$ cat src/rtl/riscv_pkg.sv
// Shared definitions for the boot-time instruction-memory loader.
package riscv_pkg;

    localparam int XLEN = 32;
    localparam logic [XLEN-1:0] DEFAULT_BASE_ADDR = 32'h0000_0000;

    typedef enum logic [2:0] {
        ST_IDLE = 3'd0,
        ST_LEN0 = 3'd1,
        ST_LEN1 = 3'd2,
        ST_DATA = 3'd3,
        ST_CSUM = 3'd4,
        ST_DONE = 3'd5,
        ST_ERR  = 3'd6
    } loader_state_e;

    function automatic logic [XLEN-1:0] word_addr(input logic [XLEN-1:0] base,
                                                  input logic [15:0]     idx);
        return base + {14'd0, idx, 2'b00};
    endfunction

endpackage

$ cat src/rtl/imem_loader_byte_packer.sv
// Collects four stream bytes into a little-endian word and strobes it for one cycle.
module byte_packer
    import riscv_pkg::*;
(
    input  logic            clk_i,
    input  logic            rst_ni,
    input  logic            clear_i,
    input  logic            fire_i,
    input  logic [7:0]      byte_i,
    output logic [1:0]      lane_o,
    output logic [XLEN-1:0] word_o,
    output logic            word_valid_o
);

    logic [1:0]      lane_q, lane_d;
    logic [23:0]     shift_q, shift_d;
    logic [XLEN-1:0] word_q, word_d;
    logic            valid_q, valid_d;

    always_comb begin
        lane_d  = lane_q;
        shift_d = shift_q;
        word_d  = word_q;
        valid_d = 1'b0;
        if (clear_i) begin
            lane_d  = 2'd0;
            shift_d = 24'd0;
        end else if (fire_i) begin
            lane_d = lane_q + 2'd1;
            if (lane_q == 2'd3) begin
                // Earlier lanes sit in the low bytes, so the 4th byte lands on top.
                word_d  = {byte_i, shift_q};
                valid_d = 1'b1;
                shift_d = 24'd0;
            end else begin
                shift_d = {byte_i, shift_q[23:8]};
            end
        end
    end

    always_ff @(posedge clk_i or negedge rst_ni) begin
        if (!rst_ni) begin
            lane_q  <= 2'd0;
            shift_q <= 24'd0;
            word_q  <= '0;
            valid_q <= 1'b0;
        end else begin
            lane_q  <= lane_d;
            shift_q <= shift_d;
            word_q  <= word_d;
            valid_q <= valid_d;
        end
    end

    assign lane_o       = lane_q;
    assign word_o       = word_q;
    assign word_valid_o = valid_q;

endmodule

$ cat src/rtl/imem_loader.sv
// Boot loader: receives a length-prefixed, XOR-checksummed byte stream, writes words
// to instruction memory and releases the core reset once the checksum verifies.
// Handshake: a byte moves on a rising edge where byte_valid_i && byte_ready_o; the
// source holds byte_data_i stable while byte_valid_i is high and not yet accepted.
module imem_loader
    import riscv_pkg::*;
#(
    parameter int              DEPTH_WORDS = 256,
    parameter logic [XLEN-1:0] BASE_ADDR   = DEFAULT_BASE_ADDR
) (
    input  logic            clk_i,
    input  logic            rst_ni,
    input  logic            start_i,
    input  logic            byte_valid_i,
    input  logic [7:0]      byte_data_i,
    output logic            byte_ready_o,
    output logic            imem_we_o,
    output logic [XLEN-1:0] imem_waddr_o,
    output logic [XLEN-1:0] imem_wdata_o,
    output logic            core_rst_o,
    output logic            done_o,
    output logic            error_o,
    output logic [15:0]     word_count_o,
    output logic [2:0]      state_o
);

    localparam logic [16:0] DEPTH_L = 17'(DEPTH_WORDS);

    loader_state_e   state_q;
    logic [15:0]     len_q;
    logic [7:0]      csum_q;
    logic [15:0]     wcount_q;
    logic [XLEN-1:0] waddr_q;
    logic            core_rst_q;
    logic            done_q;
    logic            error_q;

    logic        fire;
    logic        restart;
    logic [15:0] len_full;
    logic [1:0]  lane;

    assign byte_ready_o = (state_q == ST_LEN0) || (state_q == ST_LEN1) ||
                          (state_q == ST_DATA) || (state_q == ST_CSUM);
    assign fire         = byte_valid_i && byte_ready_o;
    assign restart      = start_i && ((state_q == ST_IDLE) || (state_q == ST_DONE) ||
                                      (state_q == ST_ERR));
    assign len_full     = {byte_data_i, len_q[7:0]};

    byte_packer u_packer (
        .clk_i        (clk_i),
        .rst_ni       (rst_ni),
        .clear_i      (restart),
        .fire_i       (fire && (state_q == ST_DATA)),
        .byte_i       (byte_data_i),
        .lane_o       (lane),
        .word_o       (imem_wdata_o),
        .word_valid_o (imem_we_o)
    );

    always_ff @(posedge clk_i or negedge rst_ni) begin
        if (!rst_ni) begin
            state_q    <= ST_IDLE;
            len_q      <= 16'd0;
            csum_q     <= 8'd0;
            wcount_q   <= 16'd0;
            waddr_q    <= '0;
            core_rst_q <= 1'b1;
            done_q     <= 1'b0;
            error_q    <= 1'b0;
        end else begin
            case (state_q)
                ST_IDLE, ST_DONE, ST_ERR: begin
                    if (start_i) begin
                        state_q    <= ST_LEN0;
                        wcount_q   <= 16'd0;
                        csum_q     <= 8'd0;
                        done_q     <= 1'b0;
                        error_q    <= 1'b0;
                        core_rst_q <= 1'b1;
                    end
                end
                ST_LEN0: begin
                    if (fire) begin
                        len_q[7:0] <= byte_data_i;
                        state_q    <= ST_LEN1;
                    end
                end
                ST_LEN1: begin
                    if (fire) begin
                        len_q[15:8] <= byte_data_i;
                        if ({1'b0, len_full} > DEPTH_L) begin
                            state_q <= ST_ERR;
                            error_q <= 1'b1;
                        end else if (len_full == 16'd0) begin
                            state_q <= ST_CSUM;
                        end else begin
                            state_q <= ST_DATA;
                        end
                    end
                end
                ST_DATA: begin
                    if (fire) begin
                        csum_q <= csum_q ^ byte_data_i;
                        // The packer strobes the word next cycle; address and count move with it.
                        if (lane == 2'd3) begin
                            waddr_q  <= word_addr(BASE_ADDR, wcount_q);
                            wcount_q <= wcount_q + 16'd1;
                            if (wcount_q + 16'd1 == len_q) begin
                                state_q <= ST_CSUM;
                            end
                        end
                    end
                end
                ST_CSUM: begin
                    if (fire) begin
                        if (byte_data_i == csum_q) begin
                            state_q    <= ST_DONE;
                            done_q     <= 1'b1;
                            core_rst_q <= 1'b0;
                        end else begin
                            state_q <= ST_ERR;
                            error_q <= 1'b1;
                        end
                    end
                end
                default: state_q <= ST_IDLE;
            endcase
        end
    end

    assign imem_waddr_o = waddr_q;
    assign core_rst_o   = core_rst_q;
    assign done_o       = done_q;
    assign error_o      = error_q;
    assign word_count_o = wcount_q;
    assign state_o      = state_q;

endmodule

$ cat config.mk
export PLATFORM = ihp-sg13g2
export DESIGN_NAME = imem_loader
export DESIGN_NICKNAME = d
export VERILOG_FILES = /design/src/rtl/riscv_pkg.sv /design/src/rtl/imem_loader_byte_packer.sv /design/src/rtl/imem_loader.sv
export SDC_FILE = /design/constraint.sdc
export NUM_CORES = 1
export LEC_CHECK = 0
export BUFFER_PORTS_ARGS = -buffer_cell sg13g2_buf_4
export CORE_MARGIN = 17
export CORE_UTILIZATION = 57
export CTS_CLUSTER_DIAMETER = 100
export DETAILED_ROUTE_END_ITERATION = 7
export HOLD_SLACK_MARGIN = 0.15
export MAX_ROUTING_LAYER = Metal4
export PLACE_DENSITY = 0.82
export RECOVER_POWER = 50
export SYNTH_ARGS = -nofsm -noshare
export SYNTH_HDL_FRONTEND = slang
export SYNTH_HIERARCHICAL = 1
export SYNTH_SLANG_ARGS = --single-unit
$ cat constraint.sdc
create_clock -name clk_i -period 2.03 [get_ports clk_i]
set_input_delay 0.406 -clock clk_i [delete_from_list [all_inputs] [get_ports clk_i]]
set_output_delay 0.406 -clock clk_i [all_outputs]
set_load 0.005 [all_outputs]
## Yosys cells after proc, flatten, opt, wreduce, memory -nomap -nowiden

Cells that the tools add are included.

- Bits in registers: 121
- Output and inout port bits: 88
- Logic and storage cells: 100

- Reductions and logical operators: 24
- $add $sub $neg: 2
- $lt $le $gt $ge: 1
- Bitwise gates (word level): 2
- Equality and inequality tests: 19
- Mux-type cells: 39

Operators by type and width:

| operator | count |
|---|---|
| 2-to-1 mux 24 bit | 3 |
| 2-to-1 mux 16 bit | 3 |
| one-hot mux 16 bit (2 select lines) | 1 |
| 2-to-1 mux 3 bit | 9 |
| adder 16 x 1 -> 16 bit (second input constant) | 1 |
| == test 16 bit | 1 |
| greater-than comparator 16 x 9 -> 1 bit (second input constant) | 1 |
| logical NOT 16 bit | 1 |
| 2-to-1 mux 8 bit | 2 |
| one-hot mux 8 bit (2 select lines) | 1 |
| one-hot mux 3 bit (5 select lines) | 1 |
| 2-to-1 mux 1 bit | 13 |
| != test 2 bit (second input constant) | 6 |
| == test 3 bit (second input constant) | 3 |
| AND reduction 3 bit | 3 |
| == test 8 bit | 1 |
| != test 2 x 1 -> 1 bit (second input constant) | 4 |
| AND reduction 4 bit | 2 |
| bitwise XOR 8 bit | 1 |
| AND reduction 7 bit | 1 |
| == test 3 x 2 -> 1 bit (second input constant) | 2 |
| 2-to-1 mux 2 bit | 3 |
| AND reduction 6 bit | 1 |
| nonzero test 2 bit | 3 |
| other kinds (12) | 20 |

## Depth between registers and ports, before layout

Gate-level depths: netlist of the first run.

- Word-level depth: 8
- Depth in mapped cells: 11
- Depth with buffers taken out: 7

## Hierarchy

The synthesis of the first run kept the hierarchy.

By module, submodules not included:

| module | instances | cells an instance | area each (sq um) |
|---|---|---|---|
| imem_loader | 1 | 424 | 7016.1 |
| byte_packer | 1 | 184 | 4331.0 |

## Worst setup path before layout of the first run

OpenSTA, ideal clock, no wires.

- Path kind: register to register
- Start: register wcount_q[5] (netlist: word_count_o[5])
- End: register state_q[2] (netlist: state_o[2])
- Library setup time: 0.138 ns
- Stages on the path, launching flop included: 10
- Setup slack: 0.351 ns
- Arrival time: 1.541 ns
- Data required time: 1.892 ns
- Cells stage by stage: dfrbpq_1 > buf_16 > nand4_1 > buf_4 > nor4_2 > and3_2 > a21o_2 > nand4_1 > or3_1 > a221oi_1

- Cells in the longest elaborated chain, start to end: 4

Ends and longest elaborated chain:

| what | RTL line | text |
|---|---|---|
| start: declaration | imem_loader.sv:32 | `logic [15:0] wcount_q;` |
| start signal: assignment | imem_loader.sv:108 | `wcount_q <= wcount_q + 16'd1;` |
| adder 16 x 1 -> 16 bit | imem_loader.sv:109 | `if (wcount_q + 16'd1 == len_q) begin` |
| == test 16 bit | imem_loader.sv:109 |  |
| != test 2 x 1 -> 1 bit (no source line) | - |  |
| AND reduction 7 bit (no source line) | - |  |
| end signal: assignment | imem_loader.sv:110 | `state_q <= ST_CSUM;` |
| end signal: assignment | imem_loader.sv:118 | `state_q <= ST_DONE;` |
| end signal: assignment | imem_loader.sv:122 | `state_q <= ST_ERR;` |
| end: declaration | imem_loader.sv:29 | `loader_state_e state_q;` |

Every way passes these cells.
A chain may end at the register's enable or synchronous reset.

## Final worst setup path of the first run

- Start: register wcount_q[0] (netlist: word_count_o[0])
- End: register state_q[2] (netlist: state_o[2])

The elaborated chain is that of the path after synthesis.

==> results of run 1 <==
## metal layers
metal	routed length, um	vias up
Metal5	0	-
Metal4	889	0
Metal2	11800	2391
Metal1	-	2518
Metal3	9630	189
## layout by cell type, fill, tap and decap left out, types with 17 or more instances in the layout
master / Yosys / layout
a21oi_1: 48 / 48
buf_1: 42 / 76
buf_4: 3 / 46
buf_8: 14 / 33
dfrbpq_1: 121 / 121
dlygate4sd2_1: 0 / 36
inv_1: 11 / 18
mux2_1: 65 / 65
nand2_1: 51 / 51
nand3_1: 40 / 40
nor2_1: 34 / 33
o21ai_1: 42 / 42
xnor2_1: 17 / 17
## report_power, final
part | internal [uW] | switching (uW)
sequential | 3840 | 267
clock | 2340 | 911
combinational | 680 | 804
## repair_timing
action / CTS / global route
setup endpoints to repair: 0 / 5
gates resized for setup: 0 / 1
setup buffers: 0 / 6
endpoints found under the hold margin: 0 / 0
## worst min-delay path: cells and delay by family
family                 cells  cell delay (ns)
AND/OR/NAND/NOR            1             0.04
AO/OA/AOI/OAI              1             0.05
buffers and inverters      1             0.07
## logic make-up after synthesis
| kind of cell | count (synthesis) | share of synthesized area |
|---|---|---|
| compound gates | 114 | 0.0986 |
| mux | 66 | 0.106 |
| buf+inv | 81 | 0.0801 |
| xor+xnor | 26 | 0.0333 |
| flops | 121 | 0.522 |
| other cells | 1 | 0.000640 |
| simple gates | 199 | 0.159 |
## registers in the layout, summed over array words and instances, names as in the netlist, 2 cells and up
signal            flops
word_count_o         16
u_packer/shift_q     24
u_packer/word_o      32
csum_q                8
imem_waddr_o         16
len_q                16
u_packer/lane_o       2
state_o               3
## cell type report
class,instances,area (um2)
multi-input cells,405,4510
clock buffers,49,1500
inverters,14,85.3
repair buffers,164,1800
flip-flops and latches,121,5930
clock inverters,7,38.1
fillers,768,5160
tie cells,16,116
## path summary, 6_finish.rpt
kind | to | slack [ns] | start | cells after the start
max in group asynchronous | u_packer/word_o[2] | 0.97 | rst_ni | 4
min reg2reg | error_o | 0.29 | error_o | 2
max reg2reg | state_o[2] | 0.16 | word_count_o[0] | 8
min in group asynchronous | word_count_o[9] | 0.55 | rst_ni | 2
min | u_packer/shift_q[16] | 0.25 | byte_data_i[0] | 3
max | state_o[2] | 0.16 | word_count_o[0] | 8
## through the flow
stage / instances / power, uW / instance area (um2)
6_report: 776 / 8850 / 14000
4_1_cts: 770 / 8850 / 13900
5_1_grt: 776 / 9200 / 14000
3_5_place_dp: 714 / 5570 / 12400
3_3_place_gp: 714 / 5500 / 12400
2_1_floorplan: 623 / 5110 / 11500
==> tab_implementation.tex, run 1 <==
\begin{tabular}{lr}
\hline
Metric & Value \\
\hline
\multicolumn{2}{l}{\textbf{Timing}} \\
Number of max-fanout violations in the final report & 1 \\
Transition time of the tightest slew-check pin & 0.321 ns \\
Remaining max-slew budget at the tightest pin & 0.872 \\
Setup repair after global routing missed its margin & false \\
Hold WS & 0.248 ns \\
Timing-limited maximum frequency & 0.536 GHz \\
Worst clock skew & 0.0112 ns \\
Final hold violations & 0 \\
Fin crit share & 0.920 \\
\# setup viols final & 0 \\
Setup TNS & 0 ns \\
Post-layout worst setup margin & 0.163 ns \\
Crit path time final & 1.87 ns \\
Max Slew Vio Count & 0 \\
\multicolumn{2}{l}{\textbf{Worst setup path}} \\
Bufs and invs on worst path & 1 \\
Category of the worst setup path capture point & register \\
Slowest stage cell, crit path & nand4\_1 \\
Setup CP Type & reg2reg \\
Top Family by Delay on Critical Path & simple AND/OR/NAND/NOR gates \\
Maximum fanout count along the critical path & 6 \\
Cell breakdown of the critical path & nand3\_1 -> buf\_2 -> nor4\_2 -> nand3\_1 -> xnor2\_1 -> nand4\_1 -> or3\_1 -> a221oi\_1 \\
Biggest cell delay along the critical path & 0.27 ns \\
Arrival time worst endpoint & 2.09 ns \\
Top cell by count, worst path & nand3\_1 \\
Startpoint type of the worst setup path & register \\
Critical Path RT & 2.26 ns \\
\multicolumn{2}{l}{\textbf{Floorplan}} \\
Die extent in x & 175 um \\
Starting density of the core & 0.593 \\
Die Y-Extent & 175 um \\
Total die area & 0.0307 mm2 \\
Core Rows & 36 \\
Tap cell count & 0 \\
I/O Pins & 100 \\
Placeable core region & 0.0191 mm2 \\
\multicolumn{2}{l}{\textbf{Global routing}} \\
All-Layer GR Usage & 0.139 \\
GR Metal3 Demand/Resource & 0.146 \\
Wire length of the first global-routing pass & 35.6 mm \\
Total grt overflow & 0 \\
GRT Metal4 Usage & 0 \\
Number of antenna violations at the first check in global routing & 0 \\
Maximum number of pins on one net before global-route repair & 17 \\
Via count of the first global-routing pass & 5136 \\
Gr busiest metal & Metal2 \\
Metal2 Use GR & 0.267 \\
\multicolumn{2}{l}{\textbf{Cells and area}} \\
Number of antenna cells inserted & 0 \\
Post-layout util & 0.730 \\
Share of cells above drive strength 1 & 0.148 \\
Post-synthesis to final-layout area growth & 23.2\% \\
\# nets final & 783 \\
\multicolumn{2}{l}{\textbf{Detailed routing}} \\
Detailed-route wire length & 22.4 mm \\
Detailed-route wire length per cell & 28.8 um \\
Initial detailed-routing violation count & 395 \\
Routed via count & 5098 \\
Drt pass-1 iters & 6 \\
DRT antenna net count & 0 \\
Via-per-instance ratio & 6.57 \\
Drt drc & 0 \\
\multicolumn{2}{l}{\textbf{Synthesis}} \\
Area share of the largest cell type after synthesis & 0.522 \\
Main flop type after synthesis & dfrbpq\_1 \\
Number of cells produced by synthesis & 608 \\
Post-synthesis area per instance & 18.7 um2 \\
Cell area after technology mapping & 0.0113 mm2 \\
Seq cells post-synth & 121 \\
Most repeated cell in the gate-level netlist after synthesis & dfrbpq\_1 \\
Distinct cell type count of the synthesized netlist & 40 \\
Cell type with the highest aggregate area in the netlist & dfrbpq\_1 \\
Top post-synthesis cells by area & dfrbpq\_1, mux2\_1, a21oi\_1 \\
Count of warnings emitted by yosys & 4 \\
Most frequent cells after synthesis & dfrbpq\_1, mux2\_1, nand2\_1, a21oi\_1 \\
Proportion of synthesized chip area in sequential cells & 0.522 \\
\multicolumn{2}{l}{\textbf{Placement}} \\
Placer's final routability congestion estimate & 0.666 \\
Detail Placement HPWL & 15.8 mm \\
Worst slack after detailed placement & 0.117 ns \\
Port-buffer cells & 83 \\
\multicolumn{2}{l}{\textbf{Clock network}} \\
Number of buffers on the longest clock path & 3 \\
Hold-fix buffers at CTS & 0 \\
Cell chosen for the clock root & buf\_8 \\
CTS Buf Count & 49 \\
Worst-path clk slew & 0.02 ns \\
Clock sink count & 121 \\
TritonCTS clock tree & done \\
Clk Latency, worst-skew pair & 0.37 ns \\
H-Tree Depth & 5 \\
\multicolumn{2}{l}{\textbf{Min path}} \\
Worst hold path type & in2reg \\
\multicolumn{2}{l}{\textbf{Job}} \\
MaxCap Viol Count & 0 \\
\multicolumn{2}{l}{\textbf{Power}} \\
VDD IR-drop max & 13.7 mV \\
Static power due to leakage & 0.442 uW \\
Power Density & 633 mW/mm2 \\
\multicolumn{2}{l}{\textbf{Status}} \\
Violations in the final reports & fanout limit \\
Run status & complete, but fails checks \\
\hline
\end{tabular}
Power figures use the tool's default switching activity.
==> run 2: changes to the inputs <==
Settings changed: CORE_UTILIZATION 57 to 62, PLACE_DENSITY 0.82 to 0.88.
Clock period 2.03 ns to 2.4 ns, I/O delays scaled along.
==> tab_implementation.tex, run 2 (synthesized netlist as in run 1, its figures left out) <==
\begin{tabular}{lr}
\hline
Metric & Value \\
\hline
\multicolumn{2}{l}{\textbf{Worst setup path}} \\
Biggest cell delay along the critical path & 0.42 ns \\
Bufs and invs on worst path & 0 \\
Arrival time worst endpoint & 2.35 ns \\
Top Family by Delay on Critical Path & simple AND/OR/NAND/NOR gates \\
Maximum fanout count along the critical path & 8 \\
Startpoint type of the worst setup path & register \\
Setup CP Type & reg2reg \\
Slowest stage cell, crit path & nor4\_2 \\
Top cell by count, worst path & nand4\_1 \\
Cell breakdown of the critical path & nand4\_1 -> nor4\_2 -> and3\_2 -> a21o\_2 -> nand4\_1 -> or3\_1 -> a221oi\_1 \\
Category of the worst setup path capture point & register \\
Critical Path RT & 2.68 ns \\
\multicolumn{2}{l}{\textbf{Global routing}} \\
GRT Metal4 Usage & 0.00365 \\
Total grt overflow & 0 \\
Metal2 Use GR & 0.284 \\
Gr busiest metal & Metal2 \\
Maximum number of pins on one net before global-route repair & 17 \\
GR Metal3 Demand/Resource & 0.156 \\
Wire length of the first global-routing pass & 35.7 mm \\
All-Layer GR Usage & 0.148 \\
Via count of the first global-routing pass & 5165 \\
Number of antenna violations at the first check in global routing & 0 \\
\multicolumn{2}{l}{\textbf{Placement}} \\
Worst slack after detailed placement & 0.394 ns \\
Number of placed instances with taps included & 707 \\
Placer's final routability congestion estimate & 0.675 \\
Detail Placement HPWL & 16.2 mm \\
Port-buffer cells & 83 \\
\multicolumn{2}{l}{\textbf{Floorplan}} \\
Core Rows & 35 \\
I/O Pins & 100 \\
Total die area & 0.0287 mm2 \\
Tap cell count & 0 \\
Starting density of the core & 0.636 \\
Die Y-Extent & 169 um \\
Die extent in x & 169 um \\
Placeable core region & 0.0178 mm2 \\
\multicolumn{2}{l}{\textbf{Clock network}} \\
Hold-fix buffers at CTS & 0 \\
H-Tree Depth & 5 \\
Clock sink count & 121 \\
Post-cts sizing count & 0 \\
Setup bufs post-CTS & 0 \\
TritonCTS clock tree & done \\
Number of buffers on the longest clock path & 3 \\
Worst-path clk slew & 0.04 ns \\
Cell chosen for the clock root & buf\_4 \\
Clk Latency, worst-skew pair & 0.42 ns \\
CTS Buf Count & 49 \\
\multicolumn{2}{l}{\textbf{Timing}} \\
Remaining max-slew budget at the tightest pin & 0.817 \\
Crit path time final & 2.07 ns \\
Transition time of the tightest slew-check pin & 0.459 ns \\
Hold WS & 0.281 ns \\
Number of max-fanout violations in the final report & 1 \\
Setup TNS & 0 ns \\
Max Slew Vio Count & 0 \\
Timing-limited maximum frequency & 0.483 GHz \\
Post-layout worst setup margin & 0.330 ns \\
Final hold violations & 0 \\
\# setup viols final & 0 \\
Worst clock skew & 0.00845 ns \\
Setup repair after global routing missed its margin & false \\
Fin crit share & 0.863 \\
\multicolumn{2}{l}{\textbf{Cells and area}} \\
Fillers & 688 \\
Number of antenna cells inserted & 0 \\
Non-filler cells, final & 763 \\
\# nets final & 770 \\
Commonest cells after routing, fill and taps aside & dfrbpq\_1, buf\_4, buf\_1 \\
Area taken by flip-flops and latches & 0.00593 mm2 \\
Share of cells above drive strength 1 & 0.142 \\
Leading cell type in the layout, fill and taps excluded & dfrbpq\_1 \\
Post-synthesis to final-layout area growth & 16.5\% \\
Combined area of the multi-input logic cells & 0.00450 mm2 \\
Number of flip-flops under the largest register name & 32 \\
\multicolumn{2}{l}{\textbf{Power}} \\
VDD IR-drop max & 4.33 mV \\
Static power due to leakage & 0.392 uW \\
Power Density & 478 mW/mm2 \\
\multicolumn{2}{l}{\textbf{Detailed routing}} \\
Metal2 routed wirelength after detailed routing & 11.7 mm \\
DRT antenna net count & 0 \\
Via-per-instance ratio & 6.69 \\
Routed via count & 5108 \\
Detailed-route wire length & 22.4 mm \\
Initial detailed-routing violation count & 426 \\
Drt pass-1 iters & 4 \\
Detailed-route wire length per cell & 29.4 um \\
Metal3 Wirelength & 9.52 mm \\
Routed length on Metal4 & 1.17 mm \\
Drt drc & 0 \\
\multicolumn{2}{l}{\textbf{Status}} \\
Run status & complete, but fails checks \\
Violations in the final reports & fanout limit \\
\multicolumn{2}{l}{\textbf{Min path}} \\
Worst hold path type & in2reg \\
\multicolumn{2}{l}{\textbf{Job}} \\
MaxCap Viol Count & 0 \\
\hline
\end{tabular}
[run 2: final cells by class]
| class | instances | area share |
|---|---|---|
| Clock inverter | 7 | 0.00288 |
| Multi-Input combinational cell | 405 | 0.341 |
| Sequential cell | 121 | 0.448 |
| Clock buffer | 49 | 0.0648 |
| Timing Repair Buffer | 151 | 0.128 |
| Tie cell | 16 | 0.00879 |
| Inverter | 14 | 0.00645 |
[run 2: worst paths after layout]
| kind | cells past startpoint | to | startpoint | slack (ns) |
|---|---|---|---|---|
| max in group asynchronous | 4 | csum_q[5] | rst_ni | 1.22 |
| min in group asynchronous | 1 | u_packer/word_o[22] | rst_ni | 0.40 |
| worst max-delay path | 7 | state_o[2] | word_count_o[4] | 0.33 |
| worst min register to register | 2 | error_o | error_o | 0.29 |
| worst min-delay path | 3 | u_packer/shift_q[19] | byte_data_i[3] | 0.28 |
| worst max register to register | 7 | state_o[2] | word_count_o[4] | 0.33 |
[run 2: tightest hold or removal path, cell delays in order]
cell and delay [ns]:
buf_4 0.08, nand3_1 0.04, a21oi_1 0.05
[run 2: per-layer routing]
| layer | part of all wire | vias up |
|---|---|---|
| Metal2 | 0.52 | 2391 |
| Metal1 | - | 2487 |
| Metal4 | 0.052 | 0 |
| Metal3 | 0.42 | 230 |
| Metal5 | 0 | - |
[run 2: where the power goes]
group / total, uW / internal (uW) / switching [uW]
registers: 3480 / 3240 / 235
clock network: 1600 / 996 / 605
logic: 1240 / 569 / 671
total: 6320 / 4810 / 1510
[run 2: metrics by stage]
stage / utilization / total power, uW / area (um2)
floorplan: - / 4320 / 11500
global placement: 0.691 / 4630 / 12300
detailed placement: 0.691 / 4710 / 12300
CTS: 0.742 / 6320 / 13200
global route: 0.741 / 6580 / 13200
finish: 0.741 / 6320 / 13200
